**config.mk**
```make
export PLATFORM = ihp-sg13g2
export DESIGN_NAME = jts16b_snd_mailbox
export DESIGN_NICKNAME = d
export VERILOG_FILES = /design/src/rtl/jts16b_snd_mailbox.sv
export SDC_FILE = /design/constraint.sdc
export NUM_CORES = 1
export LEC_CHECK = 0
export ABC_CLOCK_PERIOD_IN_PS = 1000
export BUFFER_PORTS_ARGS = -buffer_cell sg13g2_buf_2
export CORE_AREA = 18 18 81 84
export CTS_CLUSTER_SIZE = 8
export DETAILED_ROUTE_END_ITERATION = 16
export DIE_AREA = 0 0 99 102
export PLACE_DENSITY = 0.78
export SETUP_SLACK_MARGIN = 0.4
export SLEW_MARGIN = 10
export SYNTH_ARGS = -nofsm -noshare
export SYNTH_HDL_FRONTEND = slang
export SYNTH_SLANG_ARGS = --single-unit
```
**constraint.sdc**
```tcl
create_clock -name clk -period 1 [get_ports clk]
set_clock_uncertainty 0.05 [all_clocks]
set_input_delay 0.05 -clock clk [delete_from_list [all_inputs] [get_ports clk]]
set_output_delay 0.05 -clock clk [all_outputs]
set_load 0.005 [all_outputs]
```
**src/rtl/jts16b_snd_mailbox.sv**
```systemverilog
// S16B main-CPU -> Z80 sound command mailbox with a one-byte reply register.
// Define JTS16B_SNDFIFO_EN for a DEPTH-entry command FIFO; otherwise a single-byte latch is used.
module jts16b_snd_mailbox #(
  parameter int IRQ_GAP = 4,
  parameter int DEPTH   = 4
) (
  input  logic       rst,
  input  logic       clk,
  input  logic       main_wr,
  input  logic [7:0] main_din,
  input  logic       main_rd,
  output logic [7:0] main_dout,
  output logic [2:0] main_status,
  input  logic       snd_rd,
  output logic [7:0] snd_dout,
  input  logic       snd_wr,
  input  logic [7:0] snd_din,
  output logic       snd_irqn,
  output logic       cmd_pending
);

  if (IRQ_GAP < 1 || IRQ_GAP > 15 || DEPTH < 2 || DEPTH > 16 || (DEPTH & (DEPTH - 1)) != 0) begin : g_param_chk
    $error("jts16b_snd_mailbox: IRQ_GAP must be 1..15 and DEPTH a power of two in 2..16");
  end

  logic [7:0] snd_dout_q, snd_dout_d;
  logic [7:0] main_dout_q, main_dout_d;
  logic       cmd_pending_q, cmd_pending_d;
  logic       cmd_full_q, cmd_full_d;
  logic       rpl_full_q, rpl_full_d;
  logic       overrun_q, overrun_d;
  logic       snd_irqn_q, snd_irqn_d;
  logic [3:0] gap_q, gap_d;
  logic       pop_ok, gap_load, overrun_set;

  // A read with nothing pending is ignored entirely.
  assign pop_ok = snd_rd & cmd_pending_q;

`ifdef JTS16B_SNDFIFO_EN
  localparam int PTR_W = $clog2(DEPTH);
  localparam int CNT_W = $clog2(DEPTH + 1);

  logic [7:0]       cmd_mem [DEPTH];
  logic [PTR_W-1:0] wr_ptr_q, wr_ptr_d, rd_ptr_q, rd_ptr_d;
  logic [CNT_W-1:0] cnt_q, cnt_d;
  logic             full, push_ok;

  always_comb begin
    full     = (cnt_q == CNT_W'(DEPTH));
    push_ok  = main_wr & (~full | pop_ok);
    wr_ptr_d = push_ok ? wr_ptr_q + 1'b1 : wr_ptr_q;
    rd_ptr_d = pop_ok ? rd_ptr_q + 1'b1 : rd_ptr_q;
    cnt_d    = cnt_q;
    if (push_ok && !pop_ok)
      cnt_d = cnt_q + 1'b1;
    else if (!push_ok && pop_ok)
      cnt_d = cnt_q - 1'b1;
    cmd_pending_d = (cnt_d != '0);
    cmd_full_d    = (cnt_d == CNT_W'(DEPTH));
    gap_load      = pop_ok & cmd_pending_d;
    overrun_set   = main_wr & full & ~pop_ok;
    snd_dout_d    = snd_dout_q;
    // The new head may be the byte being written this very cycle.
    if (cmd_pending_d)
      snd_dout_d = (push_ok && rd_ptr_d == wr_ptr_q) ? main_din : cmd_mem[rd_ptr_d];
  end

  always_ff @(posedge clk) begin
    if (push_ok)
      cmd_mem[wr_ptr_q] <= main_din;
  end

  always_ff @(posedge clk or posedge rst) begin
    if (rst) begin
      wr_ptr_q <= '0;
      rd_ptr_q <= '0;
      cnt_q    <= '0;
    end else begin
      wr_ptr_q <= wr_ptr_d;
      rd_ptr_q <= rd_ptr_d;
      cnt_q    <= cnt_d;
    end
  end
`else
  always_comb begin
    cmd_pending_d = main_wr | (cmd_pending_q & ~pop_ok);
    cmd_full_d    = cmd_pending_d;
    // Only a coincident write can leave data behind after a pop.
    gap_load      = pop_ok & main_wr;
    overrun_set   = main_wr & cmd_pending_q & ~pop_ok;
    snd_dout_d    = main_wr ? main_din : snd_dout_q;
  end
`endif

  always_comb begin
    gap_d       = gap_load ? 4'(IRQ_GAP) : ((gap_q != 4'd0) ? gap_q - 4'd1 : 4'd0);
    snd_irqn_d  = ~(cmd_pending_d & (gap_d == 4'd0));
    overrun_d   = overrun_q | overrun_set;
    rpl_full_d  = snd_wr | (rpl_full_q & ~main_rd);
    main_dout_d = snd_wr ? snd_din : main_dout_q;
  end

  always_ff @(posedge clk or posedge rst) begin
    if (rst) begin
      snd_dout_q    <= 8'h00;
      main_dout_q   <= 8'hFF;
      cmd_pending_q <= 1'b0;
      cmd_full_q    <= 1'b0;
      rpl_full_q    <= 1'b0;
      overrun_q     <= 1'b0;
      snd_irqn_q    <= 1'b1;
      gap_q         <= 4'd0;
    end else begin
      snd_dout_q    <= snd_dout_d;
      main_dout_q   <= main_dout_d;
      cmd_pending_q <= cmd_pending_d;
      cmd_full_q    <= cmd_full_d;
      rpl_full_q    <= rpl_full_d;
      overrun_q     <= overrun_d;
      snd_irqn_q    <= snd_irqn_d;
      gap_q         <= gap_d;
    end
  end

  assign snd_dout    = snd_dout_q;
  assign main_dout   = main_dout_q;
  assign main_status = {overrun_q, rpl_full_q, cmd_full_q};
  assign snd_irqn    = snd_irqn_q;
  assign cmd_pending = cmd_pending_q;

endmodule

```
Yosys cells after proc, flatten, opt, wreduce, memory -nomap -nowiden:

Cells that the tools add are included.

* reductions and logical operators: 2
* bitwise logic cells: 13
* multipliers: 0
* mux-type cells: 2
* shift operators: 0
* equality and inequality tests: 0
* $lt $le $gt $ge: 0
* add/sub/neg operators: 1
* div/mod/pow operators: 0

Operators with widths (number)
* $mux W4: 2
* $and A1 B1 Y1: 7
* $logic_not A4 Y1: 1
* $reduce_bool A4 Y1: 1
* $sub A4 B1 Y4 const B: 1
* $not A1 Y1: 3
* $or A1 B1 Y1: 3

* bits in latches: 0
* output and inout port bits: 21
* register bits after elaboration: 24
* memory bits (read-only): 0
* RAM bits: 0
* memories kept: 0

Longest topological paths before layout:

Gate-level depths: netlist of the first run.

* depth in word-level cells: 6
* gate-level depth with buffers: 4
* gate-level depth less buffers: 3

Least setup slack after synthesis of the first run:

OpenSTA, ideal clock, no wires.

* path kind: register to register
* start point: reg, netlist name cmd_full_q
* end point: reg gap_q[2]
* required time: 829 ps
* stages on the path, launching flop included: 3
* buffers on the path: 0
* setup slack: 397 ps
* arrival: 431 ps
* library setup time: 121 ps
* clock period less this slack: 603 ps
* cell sequence: dfrbpq_1 -> and3_2 -> or3_1

RTL lines
* end signal: assignment: line 121 `gap_q <= gap_d;`
* end: declaration: line 33 `logic [3:0] gap_q, gap_d;`

==> summary.txt, run 1 <==
Clock tree
  • Clk slew on worst S/H paths: 0.07 ns
  • CTS H-Tree Depth: 2
  • Cell at the root of the clock tree: sg13g2_buf_2
  • Clock tree from TritonCTS: done
  • Number of buffers created by CTS: 5
  • Clock latency reported for the late side of the worst-skew pair: approximately 0.2 ns
  • TritonCTS sink count: 24
  • Number of buffers on the longest clock path: 2

Critical path
  • Arr. time, crit path: 0.68 ns
  • Critical path cell sequence: and3_2 > or3_1
  • Class of the most critical setup path: flip-flop to flip-flop
  • Setup slack, reg-to-reg: approximately 0.37 ns
  • CP Data Required Time: 1.05 ns
  • Critical path startpoint: cmd_full_q
  • Reg2Reg Capture Point: gap_q[2]
  • Worst-path cell with the longest stage delay: sg13g2_dfrbpq_2
  • Gate family responsible for the most delay along the worst path: simple AND/OR/NAND/NOR gates
  • Start of the worst register-to-register path: cmd_full_q
  • R2r worst-path depth: 2
  • Kind of end point of the critical path: flip-flop
  • Worst Path Buf+Inv: 0
  • Worst-path fanout max: 5
  • Crit path launch type: flip-flop
  • Slowest stage delay, CP: 0.21 ns

Run status
  • Run status: finished clean

Worst hold path
  • Launch point of the worst hold path: main_wr
  • Worst Hold Path EP: snd_dout[6]
  • Path class of the lowest-slack min-delay path: input pin to flip-flop
  • Depth of the worst hold-timing path: 2

Place
  • Half-perimeter wire length of the detailed placement result: ~2700 µm
  • Pre-CTS WS: around 0.29 ns
  • Count of input and output buffers: 42
  • Area after detailed placement: 2150 µm²
  • Final weighted congestion in routability-driven placement: 0.549
  • Dpl cells: around 130

Timing
  • Headroom to the max-slew limit: 0.916
  • Fmax achieved: 1.58 GHz
  • Share of the clock period used by the worst path after layout: 0.632
  • Transition at the pin with the smallest max-transition slack: 0.210 ns
  • Final critical delay including setup and external delays: 0.632 ns
  • Setup repair after global routing missed its margin: yes
  • Pins Over Slew Limit: 0
  • Final count of hold timing violations: 0
  • Pins over their fanout limit: 0
  • Post-route setup TNS: 0 ns
  • Min setup slack post-route: between 0.3 and 0.4 ns
  • Setup Viol. Count Final: 0

Floorplan
  • Boundary Pins: 43
  • Initial cell density of the core: 0.457
  • Area enclosed by the die boundary: 10100 µm²
  • Horizontal extent of the die: 99 µm
  • Die height: 102 µm
  • Core region area: 4010 µm²
  • Row Count: 17
  • Tapcell Cnt: 0

Cells and area
  • Fraction of layout instances using a drive strength above 1: 0.398
  • Post-route cell area: approximately 2700 µm²
  • Antenna diode count: 0
  • Final layout net count: roughly 200
  • Area overhead of the layout relative to synthesis: 46.7%
  • Post-route insts no fill: 171

Global routing
  • Vias in the first global route: 915
  • Total global-route track usage: 0.0563
  • Largest net degree at the start of global routing: 9
  • Overflow left after global routing: 0
  • Antenna violations before repair: 0
  • Global-route wire length before repair: between 6000 and 7000 µm

Yosys
  • Mean instance size in the synthesized netlist: 21.8 µm²
  • Yosys top cell area share: 0.642
  • Mapped Area: 1830 µm²
  • Leading area contributor after synthesis: sg13g2_dfrbpq_1
  • Unique cell type count in the Yosys netlist: 21
  • Number of synthesized register bits: 24
  • Sequential element share of the synthesized area: 0.642
  • Post-synthesis cell count: 84
  • Number of warnings reported in the yosys synthesis log: 1
  • Syn Nets: around 110
  • Cell types with the largest area share after synthesis: sg13g2_dfrbpq_1 (64%), sg13g2_mux2_1 (7.9%), sg13g2_a21oi_1 (4.5%), sg13g2_nor2_1 (3.6%), sg13g2_inv_1 (3.3%)

Power
  • Reported leakage power: 105 nW
  • Peak VDD IR: 12.1 mV
  • Pwr/cell area: 789 nW/µm²

Drt
  • WL/cell: 22.8 µm
  • Final Routed Wirelength: 3890 µm
  • Count of unresolved DRC violations after routing: 0
  • First drt pass iteration count: 3
  • DRT iter0 DRCs: between 50 and 60
  • Number of routed nets with antenna violations: 0
  • Routed via count divided by cell count: 4.75
  • Vias: a little over 800

Job
  • Number of max-cap violations: 0
[layout by cell type, fill, tap and decap left out, drive strengths merged]
master,instances
nor3,4
o21ai,2
nand2,1
a21o,2
nor4,1
and3,1
or2,1
nor2,10
nor2b,2
buf,74
mux2,8
or3,1
inv,12
dfrbpq,24
a21oi,9
dlygate4sd3,19
[cell usage after synthesis (all sizes together)]
| library cell | count |
|---|---|
| buf | 6 |
| nor3 | 4 |
| a21oi | 9 |
| nand2 | 1 |
| inv | 12 |
| or3 | 1 |
| nor2b | 2 |
| a21o | 2 |
| or2 | 1 |
| mux2 | 8 |
| o21ai | 2 |
| dfrbpq | 24 |
| nor2 | 10 |
| nor4 | 1 |
| and3 | 1 |
[metrics by stage]
step / hold slack, ns / total power, mW / util
5_1_grt: -0.000466 / 2.22 / 0.671
2_1_floorplan: 0.0764 / 1.63 / -
4_1_cts: 0.0108 / 2.10 / 0.642
6_report: 0.0238 / 2.12 / 0.671
3_3_place_gp: 0.139 / 1.73 / 0.537
3_5_place_dp: 0.143 / 1.74 / 0.537
[logic make-up (layout without fill, tap and decap cells)]
| group | Yosys count | after routing | share of synthesized area |
|---|---|---|---|
| AND/OR/NAND/NOR | 21 | 21 | 0.112 |
| multiplexers | 8 | 8 | 0.0792 |
| flip-flops | 24 | 24 | 0.642 |
| AO/OA/AOI/OAI | 13 | 13 | 0.0683 |
| buffers and inverters | 18 | 105 | 0.0990 |
[report_power, final]
part / switching [mW] / internal (mW)
Clock: 0.185 / 0.0999
Combinational: 0.139 / 0.206
Sequential: 0.0635 / 1.43
[worst max path at each step]
stage	end	cells after the start
after CTS	gap_q[2]	2
final	gap_q[2]	2
after floorplan	gap_q[2]	2
after detailed placement	snd_dout[7]	3
after global routing	gap_q[2]	2
after global placement	snd_dout[5]	3
[sequential cells by signal, summed over array words and instances, names as in the netlist]
signal,cells
main_dout,8
snd_dout,8
gap_q,4
cmd_full_q,1
overrun_q,1
rpl_full_q,1
snd_irqn,1
[cell type report]
type | count | area [µm²]
Inverter | 12 | 68.9
Fill cell | 186 | 1320
Clock buffer | 5 | 45.4
Multi-Input combinational cell | 42 | 492
Sequential cell | 24 | 1200
Timing Repair Buffer | 88 | 887
[timing repair]
item	in CTS	in global routing
gates cloned	0	0
hold buffers	18	1
setup buffers	9	11
pin swaps	3	3
gates resized for setup	6	8
hold endpoints to repair	17	2
endpoints found under the setup margin	19	29
[layer usage]
metal	vias up	wire, µm	share of wire	track usage
Metal3	4	1640	0.42	0.0873
Metal5	-	0	0	0
Metal2	345	2230	0.57	0.143
Metal1	464	-	-	-
Metal4	0	15	0.0039	0
Note: power is estimated with default switching activity, not from simulation.
==> inputs of run 2 (changes only) <==
--- a/config.mk
+++ b/config.mk
@@ -5,7 +5,8 @@
 export SDC_FILE = /design/constraint.sdc
 export NUM_CORES = 1
 export LEC_CHECK = 0
-export ABC_CLOCK_PERIOD_IN_PS = 1000
+export ABC_AREA = 1
+export ABC_CLOCK_PERIOD_IN_PS = 800
 export BUFFER_PORTS_ARGS = -buffer_cell sg13g2_buf_2
 export CORE_AREA = 18 18 81 84
 export CTS_CLUSTER_SIZE = 8
==> constraint.sdc (replaced) <==
create_clock -name clk -period 0.8 [get_ports clk]
set_clock_uncertainty 0.05 [all_clocks]
set_input_delay 0.04 -clock clk [delete_from_list [all_inputs] [get_ports clk]]
set_output_delay 0.04 -clock clk [all_outputs]
set_load 0.005 [all_outputs]
==> run 2 against run 1 <==
Compared with the run above: the flow now finishes with violations (negative hold slack, negative setup slack); synthesized cell count is 14% higher; combinational power increased by 68%; core utilization shrank 3.4 points; count of clock-buffer cells in the layout is 3 higher; cell count fell by 1.8%; clock power increased by 40%; worst setup slack lost 0.41 ns; total power increased by 33%; register-to-register slack lost 0.41 ns; routed wire length is 7.5% lower; worst hold slack got worse by 0.10 ns; critical path type unchanged; critical endpoint is now snd_irqn; largest cell class unchanged.
==> summary.txt, run 2 <==
Yosys
  • Number of warnings reported in the yosys synthesis log: 1 (unchanged)
  • Unique cell type count in the Yosys netlist: 16 (was 21)
  • Most common cell in the synthesized netlist: sg13g2_dfrbpq_1 (unchanged)
  • Leading area contributor after synthesis: sg13g2_dfrbpq_1 (unchanged)
  • Post-synthesis cell count: 96 (was 84)
  • Sequential element share of the synthesized area: 0.643 (was 0.642)
  • Synth Flop Type: sg13g2_dfrbpq_1 (unchanged)
  • Cell types with the highest counts after synthesis: sg13g2_dfrbpq_1 (24), sg13g2_inv_1 (19), sg13g2_nor2_1 (11) (was sg13g2_dfrbpq_1 (24), sg13g2_inv_1 (11), sg13g2_a21oi_1 (9), sg13g2_nor2_1 (9), sg13g2_mux2_1 (8))
  • Syn Nets: 118 (was 106)
  • Cell types with the largest area share after synthesis: sg13g2_dfrbpq_1 (64%), sg13g2_mux2_1 (7.9%), sg13g2_inv_1 (5.7%), sg13g2_nor2_1 (4.4%), sg13g2_a21oi_1 (4.0%) (was sg13g2_dfrbpq_1 (64%), sg13g2_mux2_1 (7.9%), sg13g2_a21oi_1 (4.5%), sg13g2_nor2_1 (3.6%), sg13g2_inv_1 (3.3%))
  • Mapped Area: 1830 µm² (about the same)
  • Number of synthesized register bits: 24 (unchanged)
  • Mean instance size in the synthesized netlist: 19.0 µm² (was 21.8 µm²)
  • Yosys top cell area share: 0.643 (was 0.642)

Floorplan
  • Row Count: 17 (unchanged)
  • Core region area: 4010 µm² (unchanged)
  • Horizontal extent of the die: 99 µm (unchanged)
  • Initial cell density of the core: 0.456 (was 0.457)
  • Boundary Pins: 43 (unchanged)
  • Area enclosed by the die boundary: 10100 µm² (unchanged)
  • Die height: 102 µm (unchanged)
  • Tapcell Cnt: 0 (unchanged)

Cells and area
  • Commonest non-fill, non-tap cells in the layout: sg13g2_buf_2 (53), sg13g2_buf_1 (24), sg13g2_dfrbpq_1 (16), sg13g2_inv_1 (15), sg13g2_nor2_2 (11) (was sg13g2_buf_2 (47), sg13g2_buf_1 (27), sg13g2_dlygate4sd3_1 (19), sg13g2_dfrbpq_1 (13), sg13g2_dfrbpq_2 (11))
  • Area overhead of the layout relative to synthesis: 39.7% (was 46.7%)
  • Post-route core utilization: 0.637 (was 0.671)
  • Final layout net count: 189 (was 195)
  • Fill cell count: 213 (was 186)
  • Antenna diode count: 0 (unchanged)
  • Fraction of layout instances using a drive strength above 1: 0.536 (was 0.398)
  • Most common cell after layout, fill and taps aside: sg13g2_buf_2 (unchanged)

Critical path
  • Slowest stage delay, CP: 0.20 ns (was 0.21 ns)
  • Worst-path cell with the longest stage delay: sg13g2_dfrbpq_2 (unchanged)
  • R2r worst-path depth: 7 (was 2)
  • Gate family responsible for the most delay along the worst path: simple AND/OR/NAND/NOR gates (unchanged)
  • Critical path cell sequence: nor2_2 > buf_1 > buf_1 > nand3_1 > nand2_2 > nor2b_1 > nor2b_1 (was and3_2 > or3_1)
  • Crit path launch type: flip-flop (unchanged)
  • Worst Path Buf+Inv: 2 (was 0)
  • CP Data Required Time: 0.84 ns (was 1.05 ns)
  • Arr. time, crit path: 0.89 ns (was 0.68 ns)
  • Reg2Reg Capture Point: snd_irqn (was gap_q[2])
  • Critical path depth: 7 (was 2)
  • Worst-path fanout max: 3 (was 5)
  • Class of the most critical setup path: flip-flop to flip-flop (unchanged)
  • Kind of end point of the critical path: flip-flop (unchanged)
  • Setup slack, reg-to-reg: -0.05 ns (was 0.37 ns)
  • Start of the worst register-to-register path: gap_q[1] (was cmd_full_q)

Clock tree
  • Number of buffers on the longest clock path: 2 (unchanged)
  • CTS H-Tree Depth: 2 (unchanged)
  • Number of buffers created by CTS: 5 (unchanged)
  • TritonCTS sink count: 24 (unchanged)
  • Cell at the root of the clock tree: sg13g2_buf_2 (unchanged)
  • Clk slew on worst S/H paths: 0.07 ns (about the same)
  • Clock latency reported for the late side of the worst-skew pair: 0.19 ns (was 0.20 ns)
  • Clock tree from TritonCTS: done (unchanged)

Timing
  • Pins Over Slew Limit: 0 (unchanged)
  • Setup Viol. Count Final: 1 (was 0)
  • Fmax achieved: 1.18 GHz (was 1.58 GHz)
  • Headroom to the max-slew limit: 0.910 (was 0.916)
  • Share of the clock period used by the worst path after layout: 1.06 (was 0.632)
  • Min setup slack post-route: -0.0457 ns (was 0.368 ns)
  • Final count of hold timing violations: 18 (was 0)
  • Pins over their fanout limit: 0 (unchanged)
  • Transition at the pin with the smallest max-transition slack: 0.226 ns (was 0.210 ns)
  • Final critical delay including setup and external delays: 0.846 ns (was 0.632 ns)
  • Setup repair after global routing missed its margin: yes (unchanged)
  • Worst slack on hold paths: -0.0784 ns (was 0.0238 ns)

Run status
  • Violated checks: negative hold slack, negative setup slack
  • Run status: finished, violations left (was finished clean)

Global routing
  • Vias in the first global route: 855 (was 915)
  • Largest net degree at the start of global routing: 9 (unchanged)
  • Overflow left after global routing: 0 (unchanged)
  • Antenna violations before repair: 0 (unchanged)
  • Total global-route track usage: 0.0533 (was 0.0563)
  • Global-route wire length before repair: 5640 µm (was 6000 µm)

Worst hold path
  • Launch point of the worst hold path: snd_din[0] (was main_wr)
  • Path class of the lowest-slack min-delay path: input pin to flip-flop (unchanged)
  • Worst Hold Path EP: main_dout[0] (was snd_dout[6])
  • Depth of the worst hold-timing path: 2 (unchanged)

Drt
  • Metal3 wire length: 1440 µm (was 1640 µm)
  • Final Routed Wirelength: 3600 µm (was 3890 µm)
  • Wire length on Metal2: 2140 µm (was 2230 µm)
  • Vias: 777 (was 813)
  • Metal4 wire length: 20 µm (was 15 µm)
  • Count of unresolved DRC violations after routing: 0 (unchanged)
  • WL/cell: 21.4 µm (was 22.8 µm)
  • First drt pass iteration count: 4 (was 3)
  • DRT iter0 DRCs: 71 (was 54)
  • Routed via count divided by cell count: 4.63 (was 4.75)
  • Number of routed nets with antenna violations: 0 (unchanged)

Power
  • Peak VDD IR: 9.35 mV (was 12.1 mV)
  • Reported leakage power: 107 nW (was 105 nW)
  • Pwr/cell area: 1110 nW/µm² (was 789 nW/µm²)

Job
  • Number of max-cap violations: 0 (unchanged)

Place
  • Half-perimeter wire length of the detailed placement result: 2700 µm (was 2720 µm)
  • Final weighted congestion in routability-driven placement: 0.523 (was 0.549)
  • Count of input and output buffers: 42 (unchanged)
run 2: worst reg2reg max path, stage delays in order, from the launching register on:
cell             delay [ns]
sg13g2_dfrbpq_2        0.20
sg13g2_nor2_2          0.09
sg13g2_buf_1           0.10
sg13g2_buf_1           0.07
sg13g2_nand3_1         0.09
sg13g2_nand2_2         0.05
sg13g2_nor2b_1         0.03
sg13g2_nor2b_1         0.06
run 2: kinds of logic after synthesis:
kind of cell	Yosys count	synth area share
simple gates	28	0.126
compound gates	10	0.0516
flops	24	0.643
buf+inv	25	0.0914
xor+xnor	1	0.00794
mux	8	0.0794
run 2: per-stage QoR:
stage               setup slack (ns)  instances  total power [mW]  TNS [ns]  instance area, µm²
finish                       -0.0457        168              2.83   -0.0457                2550
global route                  -0.102        168              2.97    -0.169                2550
CTS                           0.0125        164              2.75         0                2450
detailed placement            0.0131        138              2.29         0                2210
global placement              0.0789        138              2.25         0                2210
floorplan                      0.101         96              2.13         0                1920
run 2: worst max-delay path by stage:
stage,from,endpoint,slack (ns)
floorplan,gap_q[1],snd_irqn,0.10
global placement,gap_q[1],snd_irqn,0.08
detailed placement,gap_q[0],snd_irqn,0.01
CTS,gap_q[0],snd_irqn,0.01
global route,gap_q[1],snd_irqn,-0.10
finish,gap_q[1],snd_irqn,-0.05
run 2: power by group:
part / internal (mW) / total [mW] / switching [mW]
sequential: 1.80 / 1.85 / 0.0530
combinational: 0.295 / 0.581 / 0.286
clock: 0.167 / 0.399 / 0.233
total: 2.26 / 2.83 / 0.572
run 2: timing repair:
action	in CTS	in global routing
cloned	0	0
setup buffers	18	4
resized for setup	10	23
pin swaps	5	5
endpoints found under the hold margin	18	19
endpoints found under the setup margin	45	45
run 2: layer usage:
layer / track usage / vias to the layer above / part of all wire
Metal5: 0 / - / 0
Metal4: 0 / 0 / 0.0056
Metal3: 0.0747 / 6 / 0.40
Metal2: 0.146 / 317 / 0.59
Metal1: - / 454 / -
run 2: cell type report:
class	count	area, µm²	area share
inverter	19	114	0.0448
multi-input combinational	47	570	0.223
sequential	24	1190	0.466
clock buffer	8	67.1	0.0263
timing repair buffer	70	611	0.240
